### src/rtl/pic_pkg.sv
// Shared widths, constants and types for the
// program fetch unit and its call stack.
package pic_pkg;

   localparam int PC_W = 11;
   localparam int INSTR_W = 14;
   localparam int STACK_DEPTH = 8;
   localparam logic [INSTR_W-1:0] NOP_INSTR = 14'h0000;

   typedef enum logic [1:0] {
      SEL_INC,
      SEL_JMP,
      SEL_RET
   } pc_sel_e;

endpackage

### src/rtl/pic_call_stack.sv
// Circular return-address stack with saturating
// occupancy count and sticky overflow/underflow.
module pic_call_stack
   import pic_pkg::*;
#(
   parameter int DEPTH = STACK_DEPTH
) (
   input  logic            clk,
   input  logic            rst_n,
   input  logic            push,
   input  logic            pop,
   input  logic [PC_W-1:0] din,
   output logic [PC_W-1:0] dout,
   output logic            overflow,
   output logic            underflow
);

   localparam int PTR_W = $clog2(DEPTH);
   localparam int CNT_W = $clog2(DEPTH + 1);

   logic [PC_W-1:0]  mem [DEPTH];
   logic [PTR_W-1:0] ptr;
   logic [PTR_W-1:0] top;
   logic [CNT_W-1:0] count;

   assign top  = ptr - PTR_W'(1);
   assign dout = mem[top];

   // Pointer wraps freely; pop wins if both are requested.
   always_ff @(posedge clk or negedge rst_n) begin
      if (!rst_n) begin
         ptr       <= '0;
         count     <= '0;
         overflow  <= 1'b0;
         underflow <= 1'b0;
         for (int i = 0; i < DEPTH; i++) begin
            mem[i] <= '0;
         end
      end else if (pop) begin
         ptr <= top;
         if (count == '0) begin
            underflow <= 1'b1;
         end else begin
            count <= count - CNT_W'(1);
         end
      end else if (push) begin
         mem[ptr] <= din;
         ptr      <= ptr + PTR_W'(1);
         if (count == CNT_W'(DEPTH)) begin
            overflow <= 1'b1;
         end else begin
            count <= count + CNT_W'(1);
         end
      end
   end

endmodule

### src/rtl/program_fetch.sv
// PC, instruction register and redirect handling
// for a PIC-style two-cycle fetch pipeline.
module program_fetch
   import pic_pkg::*;
#(
   parameter int STACK_DEPTH = pic_pkg::STACK_DEPTH
) (
   input  logic               clk,
   input  logic               rst_n,
   output logic [PC_W-1:0]    Rom_addr_out,
   input  logic [INSTR_W-1:0] Rom_data_in,
   input  logic               stall,
   input  logic               flush,
   input  logic               jump_en,
   input  logic [PC_W-1:0]    jump_addr,
   input  logic               call_en,
   input  logic               ret_en,
   output logic [INSTR_W-1:0] ir_out,
   output logic               ir_valid,
   output logic [PC_W-1:0]    ir_pc,
   output logic               stack_overflow,
   output logic               stack_underflow
);

   logic [PC_W-1:0] pc;
   logic [PC_W-1:0] pc_next;
   logic [PC_W-1:0] stk_top;
   logic            redirect;
   logic            push;
   logic            pop;
   pc_sel_e         sel;

   assign Rom_addr_out = pc;
   assign redirect = flush | jump_en | call_en | ret_en;
   assign pop  = ~stall & ret_en;
   assign push = ~stall & call_en & ~ret_en;

   // Next-PC source: return beats call beats jump.
   always_comb begin
      sel = SEL_INC;
      priority case (1'b1)
         ret_en:  sel = SEL_RET;
         call_en: sel = SEL_JMP;
         jump_en: sel = SEL_JMP;
         default: sel = SEL_INC;
      endcase
   end

   // Mux the selected next-PC value.
   always_comb begin
      pc_next = pc + PC_W'(1);
      case (sel)
         SEL_RET: pc_next = stk_top;
         SEL_JMP: pc_next = jump_addr;
         default: pc_next = pc + PC_W'(1);
      endcase
   end

   // PC and IR advance together unless stalled.
   always_ff @(posedge clk or negedge rst_n) begin
      if (!rst_n) begin
         pc       <= '0;
         ir_out   <= NOP_INSTR;
         ir_valid <= 1'b0;
         ir_pc    <= '0;
      end else if (!stall) begin
         pc    <= pc_next;
         ir_pc <= pc;
         if (redirect) begin
            ir_out   <= NOP_INSTR;
            ir_valid <= 1'b0;
         end else begin
            ir_out   <= Rom_data_in;
            ir_valid <= 1'b1;
         end
      end
   end

   pic_call_stack #(
      .DEPTH(STACK_DEPTH)
   ) u_stack (
      .clk      (clk),
      .rst_n    (rst_n),
      .push     (push),
      .pop      (pop),
      .din      (pc),
      .dout     (stk_top),
      .overflow (stack_overflow),
      .underflow(stack_underflow)
   );

endmodule

### config.mk
export PLATFORM = asap7
export DESIGN_NAME = program_fetch
export DESIGN_NICKNAME = d
export VERILOG_FILES = /design/src/rtl/pic_pkg.sv /design/src/rtl/pic_call_stack.sv /design/src/rtl/program_fetch.sv
export SDC_FILE = /design/constraint.sdc
export NUM_CORES = 1
export LEC_CHECK = 0
export BUFFER_PORTS_ARGS = -buffer_cell BUFx2_ASAP7_75t_R
export CAP_MARGIN = 10
export CORE_ASPECT_RATIO = 0.5
export CORE_UTILIZATION = 55
export CORNER = BC
export CTS_BUF_LIST = BUFx16f_ASAP7_75t_R
export DETAILED_ROUTE_END_ITERATION = 8
export PLACE_DENSITY = 0.76
export SYNTH_ARGS = -nofsm -noshare
export SYNTH_HDL_FRONTEND = slang
export SYNTH_HIERARCHICAL = 1
export SYNTH_MINIMUM_KEEP_SIZE = 0
export SYNTH_SLANG_ARGS = --single-unit
### constraint.sdc
# times in ps, capacitances in fF
create_clock -name clk -period 300 [get_ports clk]
set_input_delay 15 -clock clk [delete_from_list [all_inputs] [get_ports clk]]
set_output_delay 15 -clock clk [all_outputs]
set_load 1 [all_outputs]
==> results of run 1 <==
==> flip-flops by register name, summed over array words and instances, names as in the netlist <==
| signal | cells |
|---|---|
| u_stack/mem | 88 |
| ir_out | 14 |
| Rom_addr_out | 11 |
| ir_pc | 11 |
| u_stack/count | 4 |
| u_stack/ptr | 3 |
| ir_valid | 1 |
| u_stack/overflow | 1 |
| u_stack/underflow | 1 |
==> worst min-delay path by stage <==
| stage | cells after the start | endpoint | slack (ps) | start |
|---|---|---|---|---|
| after floorplan | 0 | Rom_addr_out[0]$_DFFE_PN0N_ | -2 | rst_n |
| after global placement | 2 | ir_out[0]$_DFFE_PN0N_ | 30 | Rom_data_in[0] |
| after detailed placement | 2 | ir_out[4]$_DFFE_PN0N_ | 29 | Rom_data_in[4] |
| after CTS | 3 | Rom_addr_out[1]$_DFFE_PN0N_ | 2 | stall |
| after global routing | 2 | u_stack/count[0]$_DFFE_PN0P_ | 0.03 | rst_n |
| final | 2 | u_stack/mem[60]$_DFFE_PN0P_ | -5 | rst_n |
==> layer usage <==
| metal | routed length, um | share of wire [%] |
|---|---|---|
| M7 | 0 | 0 |
| M6 | 4 | 0.17 |
| M5 | 38 | 1.6 |
| M4 | 300 | 13 |
| M3 | 1106 | 48 |
| M2 | 861 | 37 |
==> through the flow <==
stage | power [mW] | area (um2) | cells | hold WS [ps] | utilization (%)
floorplan | 2.271 | 107.8 | 805 | -1.904 | -
global placement | 2.469 | 112.1 | 911 | 29.50 | 61.69
detailed placement | 2.481 | 112.1 | 911 | 29.10 | 61.69
CTS | 3.360 | 121.1 | 977 | 1.589 | 66.67
global route | 3.459 | 121.1 | 977 | 0.03116 | 66.67
finish | 3.367 | 121.1 | 977 | -5.335 | 66.67
==> worst max-delay path, cell delays in order (launching register included) <==
cell and delay (ps):
DFFASRHQNx1 63, AND2x2 47, AND3x1 23, AO221x1 24, AOI211x1 14, AO21x1 20
AOI21x1 10, AO21x1 19, AOI22x1 11
==> cells in the mapped netlist <==
library cell and instances:
OA211x2 2, OR4x2 2, OR3x1 5, OAI21x1 2, AO21x1 52, OR5x2 3
FAx1 1, OR3x4 1, OA21x2 97, AND4x1 2, AND3x1 22, OR2x4 1
OR3x2 1, AOI211x1 11, BUFx4f 1, OAI22x1 1, OR5x1 6, AND2x2 50
XNOR2x2 6, OR4x1 2, NOR3x1 1, INVx1 47, AO32x1 11, TIEHIx1 2
DFFASRHQNx1 134, OR2x2 2, BUFx3 11, NAND2x1 96, NOR2x1 17, AOI21x1 6
AO22x1 17, AOI22x1 5, AND5x1 1, AO221x1 16, XOR2x2 1, INVx2 2
BUFx2 29, BUFx6f 7
==> cells by family after synthesis <==
family                   share of synthesized area, %
AND/OR/NAND/NOR                                 18.78
other                                         0.08575
XOR/XNOR                                        1.100
adder cells (fa/ha/maj)                        0.2001
AO/OA/AOI/OAI                                   23.78
buffers and inverters                           6.260
flip-flops                                      49.79
==> report_power, final <==
part           switching, mW  internal, mW
Sequential             0.222          1.04
Combinational          0.610         0.630
Clock                  0.331         0.539
==> area by class of cell <==
cell class / count / area, um2
fillers: 894 / 60.55
flip-flops and latches: 134 / 50.80
multi-input cells: 440 / 44.75
repair buffers: 118 / 8.938
tie cells: 134 / 5.861
clock buffers: 17 / 5.453
inverters: 49 / 2.172
well taps: 70 / 2.041
clock inverters: 15 / 1.108
==> what timing repair did <==
item | in CTS | in global routing
setup buffers | 0 | 0
hold buffers | 34 | 0
hold endpoints to repair | 53 | 0
gates resized for setup | 0 | 0
==> cell usage in the layout (no fill, tap or decap), drive strengths merged <==
cell,Yosys,routed
XNOR2,6,6
AO221,16,16
OAI22,1,1
OR2,3,3
AND2,50,50
AO32,11,11
NOR2,17,17
AO22,17,17
AOI22,5,5
NAND2,96,96
AOI21,6,6
NOR3,1,1
AND4,2,2
OR3,7,7
AND5,1,1
FA,1,1
AOI211,11,11
OAI21,2,2
INV,49,64
OR5,9,9
OR4,4,4
BUF,48,135
TIEHI,2,134
AO21,52,52
OA21,97,97
DFFASRHQN,134,134
AND3,22,22
OA211,2,2
XOR2,1,1
==> flow_summary.json, run 1 <==
{
  "setup_slack_ps": 40.13,
  "io_buffers": 70,
  "syn_area_per_cell_um2": 0.1516,
  "dieHeight_um": 11.63,
  "boundaryPins": 71,
  "violations": "negative hold slack",
  "critical_path.endpoint": "Rom_addr_out[5]$_DFFE_PN0N_",
  "r2r_setup_slack_ps": 40,
  "worstPathArrival_ps": 290,
  "pre_cts_ws_ps": 53.58,
  "grt_pass1_vias": 6595,
  "synth_top_cell_by_area": "DFFASRHQNx1",
  "synth_top_area_share_pct": 49.79,
  "globalRoutem4Util_pct": 3.171,
  "critical_path_required_ps": 330,
  "finClkSkew_ps": 6.369,
  "m3_usage_pct": 22.64,
  "max_slew_margin_pct": 38.27,
  "drv_cap": 0,
  "clock_path_buffers": 2,
  "hold_path_class": "in -> async",
  "synth_cell_type_count": 38,
  "setup.worst_path.start_class": "register",
  "cts_tree": "done",
  "die_area_um2": 247.3,
  "ys_top_cells_by_area": "DFFASRHQNx1, OA21x2, NAND2x1",
  "start_util_pct": 56.16,
  "wl_per_cell_um": 2.365,
  "grt_overflow": 0,
  "cts_buffers": 17,
  "final-max-slew-violation-count": 0,
  "critPathLaunch": "u_stack/ptr[0]$_DFFE_PN0P_",
  "m2_usage_pct": 28.42,
  "wirelength_um": 2311,
  "crit_path_end_kind": "register",
  "grt_start_max_net_pins": 67,
  "outcome": "complete, but fails checks",
  "yosysSeqAreaShare_pct": 49.79,
  "powerDensity_nw_per_um2": 27800,
  "fin_crit_ps": 259.9,
  "root_buffer": "BUFx16f",
  "dpl.hpwl_um": 1500,
  "gp_congestion": 0.5897,
  "fmax_mhz": 3848,
  "fp-row-count": 35,
  "insertion_delay_ps": 48,
  "core-area_um2": 181.7,
  "hold_violations": 7,
  "drcViolationCount": 0,
  "drive_gt1_share_pct": 34.84,
  "rsz0062_at_grt": "false",
  "crit_fanout": 23,
  "top_usage_layer": "M2",
  "setup_violations": 0,
  "grt_pass1_wl_um": 3593,
  "num_vias": 7467,
  "clk_pin_slew_worst_paths_ps": 10,
  "htreeDepth": 4,
  "grt_use_total_pct": 11.47,
  "antenna_cells": 0,
  "drt_first_pass_iters": 4,
  "worst_pin_slew_ps": 197.5,
  "timing.hold.ws_ps": -5.335,
  "tns_ps": 0,
  "synth-warning-count": 33,
  "r2r_start": "u_stack/ptr[0]$_DFFE_PN0P_",
  "syn_inst": 673,
  "ant_nets": 0,
  "synth-seq-cells": 134,
  "cts.sinks": 134,
  "period_share_pct": 86.62,
  "p_leak_nw": 62.74,
  "areaGrowthSynthToFinish_pct": 18.72,
  "fp.dieW_um": 21.26,
  "peakVddDrop_v": 0.009621,
  "drt_iter0_markers": 253,
  "fin_nets": 927,
  "r2r-end": "Rom_addr_out[5]$_DFFE_PN0N_",
  "synth.cell_area_um2": 102.0,
  "worst-setup-path-type": "reg -> reg",
  "via_per_inst": 7.643,
  "reg2reg_depth": 8
}
Power figures use the tool's default switching activity.
==> inputs of run 2 (changes only) <==
Settings changed: SYNTH_HIERARCHICAL 1 to not set, SYNTH_MINIMUM_KEEP_SIZE 0 to not set.
==> run 2 against run 1 <==
Compared with the run above:
- highest routed layer is now M5
- the flow now finishes without violations
- combinational power increased by 22%
- worst hold slack improved by 8.0 ps
- clock skew increased by 0.25 ps
- largest cell class unchanged
- sequential power increased by 5%
- first-iteration DRC count decreased by 7.9%
- synthesized cell count increased by 5.6%
- cell area increased by 1.0%
- critical endpoint is now u_stack.mem[30]$_DFFE_PN0P_
- critical path type unchanged
- register-to-register slack improved by 9 ps
==> flow_summary.json, run 2 <==
{
  "outcome": "finished, final reports clean",
  "crit_path_end_kind": "register",
  "tns_ps": 0,
  "hold_path_class": "in -> reg",
  "cts.repair.resized": 0,
  "yosysMostFrequentCell": "DFFASRHQNx1",
  "final_cell_area_um2": 122.3,
  "critical_path_required_ps": 331,
  "fin_nets": 959,
  "drv_cap": 0,
  "cts_setup_buffers": 0,
  "crit_fanout": 22,
  "fp-row-count": 35,
  "hold_violations": 0,
  "cts_tree": "done",
  "grt_pass1_vias": 6508,
  "synth_ff_type": "DFFASRHQNx1",
  "syn_inst": 711,
  "peakVddDrop_v": 0.008825,
  "synthTopCellsByCount": "DFFASRHQNx1, NAND2x1, OA21x2",
  "period_share_pct": 83.47,
  "clk_pin_slew_worst_paths_ps": 9,
  "fmax_mhz": 3993,
  "drt_first_pass_iters": 4,
  "gp_congestion": 0.6235,
  "synth_cell_type_count": 39,
  "htreeDepth": 4,
  "boundaryPins": 71,
  "core-area_um2": 183.2,
  "setup.worst_path.start_class": "register",
  "p_leak_nw": 61.51,
  "areaGrowthSynthToFinish_pct": 17.90,
  "worst_pin_slew_ps": 139.3,
  "finalCoreUtilization_pct": 66.77,
  "cts_buffers": 17,
  "synth_top_area_share_pct": 48.96,
  "clock_path_buffers": 2,
  "layoutNonFillerInstCount": 1009,
  "rsz0062_at_grt": "false",
  "worst-setup-path-type": "reg -> reg",
  "dieHeight_um": 11.71,
  "start_util_pct": 56.63,
  "synth-seq-cells": 134,
  "fin_crit_ps": 250.4,
  "root_buffer": "BUFx16f",
  "die_area_um2": 250.9,
  "wirelength_um": 2256,
  "grt_overflow": 0,
  "max_slew_margin_pct": 56.47,
  "worstPathArrival_ps": 281,
  "dpl.hpwl_um": 1513,
  "num_vias": 7602,
  "setup_slack_ps": 49.58,
  "yosysSeqAreaShare_pct": 48.96,
  "synth-warning-count": 1,
  "fp.dieW_um": 21.42,
  "synth.cell_area_um2": 103.8,
  "grt_start_max_net_pins": 55,
  "place_area_um2": 113.2,
  "layout_common_cells": "DFFASRHQNx1, TIEHIx1, NAND2x1",
  "antenna_cells": 0,
  "powerDensity_nw_per_um2": 30240,
  "reg.largest.list": "u_stack.mem (88), ir_out (14)",
  "drcViolationCount": 0,
  "wl_per_cell_um": 2.236,
  "ant_nets": 0,
  "pre_cts_ws_ps": 47.35,
  "via_per_inst": 7.534,
  "drt_iter0_markers": 233,
  "synth_top_cell_by_area": "DFFASRHQNx1",
  "setup_violations": 0,
  "largest_reg_flops": 88,
  "timing.hold.ws_ps": 2.714,
  "drive_gt1_share_pct": 36.10,
  "total_power_mw": 3.699,
  "insertion_delay_ps": 48,
  "cts.sinks": 134,
  "io_buffers": 70,
  "ys_top_cells_by_area": "DFFASRHQNx1, NAND2x1, OA21x2",
  "grt_use_total_pct": 11.01,
  "grt_pass1_wl_um": 3462,
  "async_flop_share_pct": 100.0,
  "final-max-slew-violation-count": 0,
  "finClkSkew_ps": 6.615,
  "top_register": "u_stack.mem",
  "syn_area_per_cell_um2": 0.1459,
  "placed_cells": 942,
  "nFillCells": 923
}
run 2: critical path, stage by stage (launching register included):
cell	delay (ps)
DFFASRHQNx1	57
OR4x1	47
NOR3x1	84
NAND2x1	23
OA21x2	18
run 2: path summary, 6_finish.rpt:
kind	cells after the start	end	start	slack [ps]
min	3	u_stack.overflow$_DFFE_PN0P_	ret_en	3
min reg2reg	1	u_stack.overflow$_DFFE_PN0P_	u_stack.overflow$_DFFE_PN0P_	38
min in group asynchronous	3	u_stack.mem[59]$_DFFE_PN0P_	rst_n	5
max in group asynchronous	4	u_stack.count[2]$_DFFE_PN0P_	rst_n	211
max	4	u_stack.mem[30]$_DFFE_PN0P_	u_stack.ptr[2]$_DFFE_PN0P_	50
max reg2reg	4	u_stack.mem[30]$_DFFE_PN0P_	u_stack.ptr[2]$_DFFE_PN0P_	50
run 2: kinds of logic (layout without fill, tap and decap cells):
kind of cell	Yosys count	after routing	synth area share [%]
buffers and inverters	148	243	8.586
AND/OR/NAND/NOR	199	199	17.31
AO/OA/AOI/OAI	216	216	23.02
other	1	134	0.04216
adder cells (fa/ha/maj)	1	1	0.1967
XOR/XNOR	12	12	1.883
flip-flops	134	134	48.96
run 2: timing repair:
item                                    in CTS  in global routing
hold buffers                                34                  1
endpoints found under the setup margin       0                  0
endpoints found under the hold margin       66                  1
run 2: report_power, final:
| group | switching, mW | total [mW] | internal [mW] |
|---|---|---|---|
| Sequential | 0.246 | 1.32 | 1.07 |
| Combinational | 0.718 | 1.51 | 0.794 |
| Clock | 0.331 | 0.870 | 0.539 |
| Total | 1.29 | 3.70 | 2.41 |
run 2: metal layers:
layer | share of wire (%) | vias up | track usage (%) | routed length (um)
M1 | - | 2671 | - | -
M2 | 38 | 4224 | 28.80 | 855
M3 | 44 | 650 | 19.83 | 999
M4 | 16 | 57 | 3.402 | 353
M5 | 2.1 | 0 | 2.423 | 48
M6 | 0 | 0 | 0 | 0
M7 | 0 | - | 0 | 0
run 2: final cells by class:
class	count	area (um2)	share of cell area [%]
Tap cell	70	2.041	1.669
Clock inverter	15	1.108	0.9058
Tie cell	134	5.861	4.791
Clock buffer	17	5.453	4.458
Timing Repair Buffer	118	8.981	7.342
Inverter	93	4.082	3.337
Sequential cell	134	50.80	41.53
Multi-Input combinational cell	428	44.00	35.97
==> inputs of run 3 (changes only) <==
Clock period 300 ps to 250 ps, I/O delays scaled along.
==> run 3 against run 2 <==
Compared with the run above:
- clock skew increased by 0.24 ps
- sequential power increased by 17%
- fmax increased by 11%
- global-route usage increased by 0.19 points
- non-clock buffer count increased by 6
==> flow_summary.json, run 3 (synthesis gave the netlist of run 2 again) <==
{
  "critical_path_required_ps": 281,
  "dpl.hpwl_um": 1561,
  "drive_gt1_share_pct": 36.40,
  "grt_pass1_wl_um": 3536,
  "io_buffers": 70,
  "clock_path_buffers": 2,
  "setup.worst_path.start_class": "register",
  "fmax_mhz": 4446,
  "swShare_pct": 34.93,
  "pwr-share-comb_pct": 41.6,
  "grt_use_total_pct": 11.20,
  "drt_first_pass_iters": 5,
  "max_slew_margin_pct": 66.00,
  "pwr-share-seq_pct": 34.9,
  "boundaryPins": 71,
  "total_power_mw": 4.454,
  "setup_violations": 0,
  "final-max-slew-violation-count": 0,
  "cpLargestDelayFamily": "simple AND/OR/NAND/NOR gates",
  "reg.largest.list": "u_stack.mem (88), ir_out (14)",
  "drv_cap": 0,
  "cp_slowest_stage_delay_ps": 64,
  "dieHeight_um": 11.71,
  "via_per_inst": 7.425,
  "finClkSkew_ps": 6.852,
  "finalCoreUtilization_pct": 67.15,
  "r2r_setup_slack_ps": 25,
  "hold_violations": 0,
  "p_int_mw": 2.898,
  "fin_nets": 965,
  "largest_reg_flops": 88,
  "tns_ps": 0,
  "wl_per_cell_um": 2.250,
  "drcViolationCount": 0,
  "htreeDepth": 4,
  "p_leak_nw": 62.30,
  "grt_overflow": 0,
  "rsz0062_at_grt": "false",
  "layout_common_cells": "DFFASRHQNx1, TIEHIx1, NAND2x1",
  "nFillCells": 927,
  "fp-row-count": 35,
  "hold_path_class": "in -> reg",
  "top_register": "u_stack.mem",
  "layoutNonFillerInstCount": 1015,
  "die_area_um2": 250.9,
  "ant_nets": 0,
  "cp_slowest_cell": "OR3x2",
  "worst-setup-path-type": "reg -> reg",
  "p_clk_share_pct": 23.5,
  "cts.sinks": 134,
  "outcome": "finished, final reports clean",
  "worst_pin_slew_ps": 108.8,
  "drt_iter0_markers": 324,
  "clk_pin_slew_worst_paths_ps": 9,
  "cts_tree": "done",
  "areaGrowthSynthToFinish_pct": 18.56,
  "fp.dieW_um": 21.42,
  "place_area_um2": 113.8,
  "reg2reg_depth": 4,
  "grt_pass1_vias": 6464,
  "crit_path_end_kind": "register",
  "fin_crit_ps": 224.9,
  "p_sw_mw": 1.556,
  "period_share_pct": 89.98,
  "gp_congestion": 0.6057,
  "core-area_um2": 183.2,
  "critPathBufInv": 1,
  "final_cell_area_um2": 123.0,
  "grt_start_max_net_pins": 69,
  "antenna_cells": 0,
  "powerDensity_nw_per_um2": 36210,
  "crit_fanout": 68,
  "placed_cells": 947,
  "root_buffer": "BUFx16f",
  "num_vias": 7536,
  "insertion_delay_ps": 49,
  "cp.depth": 4,
  "crit_chain": "BUFx6f -> OR3x2 -> NAND2x1 -> OA21x2",
  "wirelength_um": 2284,
  "hold_depth": 3,
  "peakVddDrop_v": 0.01578,
  "worstPathArrival_ps": 256,
  "start_util_pct": 56.63,
  "cts_buffers": 17
}
==> run 3: changes by cell type in the layout (fill, tap and decap cells not counted) <==
cell,delta
BUFx2,+1
INVx1,+1
INVx3,-1
INVx2,-1
BUFx6f,+3
INVx4,+1
BUFx3,+2
==> run 3: metal layers <==
layer	wire length, um	vias to the layer above	track usage, %
M7	0	-	0
M5	47	0	2.607
M3	983	627	19.24
M4	368	55	3.154
M6	0	0	0
M1	-	2684	-
M2	884	4170	30.53
==> run 3: repair_timing <==
item | CTS | global route
hold buffers | 36 | 0
setup buffers | 0 | 0
resized for setup | 0 | 0
endpoints found under the hold margin | 48 | 0
==> run 3: through the flow <==
stage,worst slack (ps),hold slack (ps)
after floorplan,59.72,-4.404
after global placement,36.97,20.72
after detailed placement,34.86,22.31
after CTS,31.85,0.07491
after global routing,23.32,1.187
final,25.06,2.480
==> run 3: path summary, 6_finish.rpt <==
check                                                    end                    startpoint
worst max-delay path              u_stack.mem[4]$_DFFE_PN0P_    u_stack.ptr[1]$_DFFE_PN0P_
worst min-delay path             Rom_addr_out[5]$_DFFE_PN0N_                  jump_addr[5]
worst max register to register    u_stack.mem[4]$_DFFE_PN0P_    u_stack.ptr[1]$_DFFE_PN0P_
worst min register to register  u_stack.overflow$_DFFE_PN0P_  u_stack.overflow$_DFFE_PN0P_
max in group asynchronous        u_stack.mem[71]$_DFFE_PN0P_                         rst_n
min in group asynchronous        u_stack.mem[37]$_DFFE_PN0P_                         rst_n
==> run 3: power groups by stage <==
stage               Clock [mW]  Combinational, mW  Sequential, mW
floorplan                    0               1.64            1.52
global placement             0               1.80            1.56
detailed placement           0               1.82            1.56
CTS                       1.05               1.84            1.55
global route              1.07               1.93            1.57
finish                    1.04               1.85            1.55
==> run 3: tightest hold or removal path: cells and delay by family <==
family / cells / cell delay (ps)
buffers and inverters: 1 / 11
AOI/OAI and AO/OA: 2 / 35
==> run 3: area by class of cell <==
cell class	instances	area, um2	share of cell area (%)
Multi-Input combinational cell	428	44.00	35.77
Clock inverter	15	1.108	0.9008
Clock buffer	17	5.453	4.433
Tie cell	134	5.861	4.765
Inverter	93	4.082	3.319
Timing Repair Buffer	124	9.667	7.858
Tap cell	70	2.041	1.659
Sequential cell	134	50.80	41.29
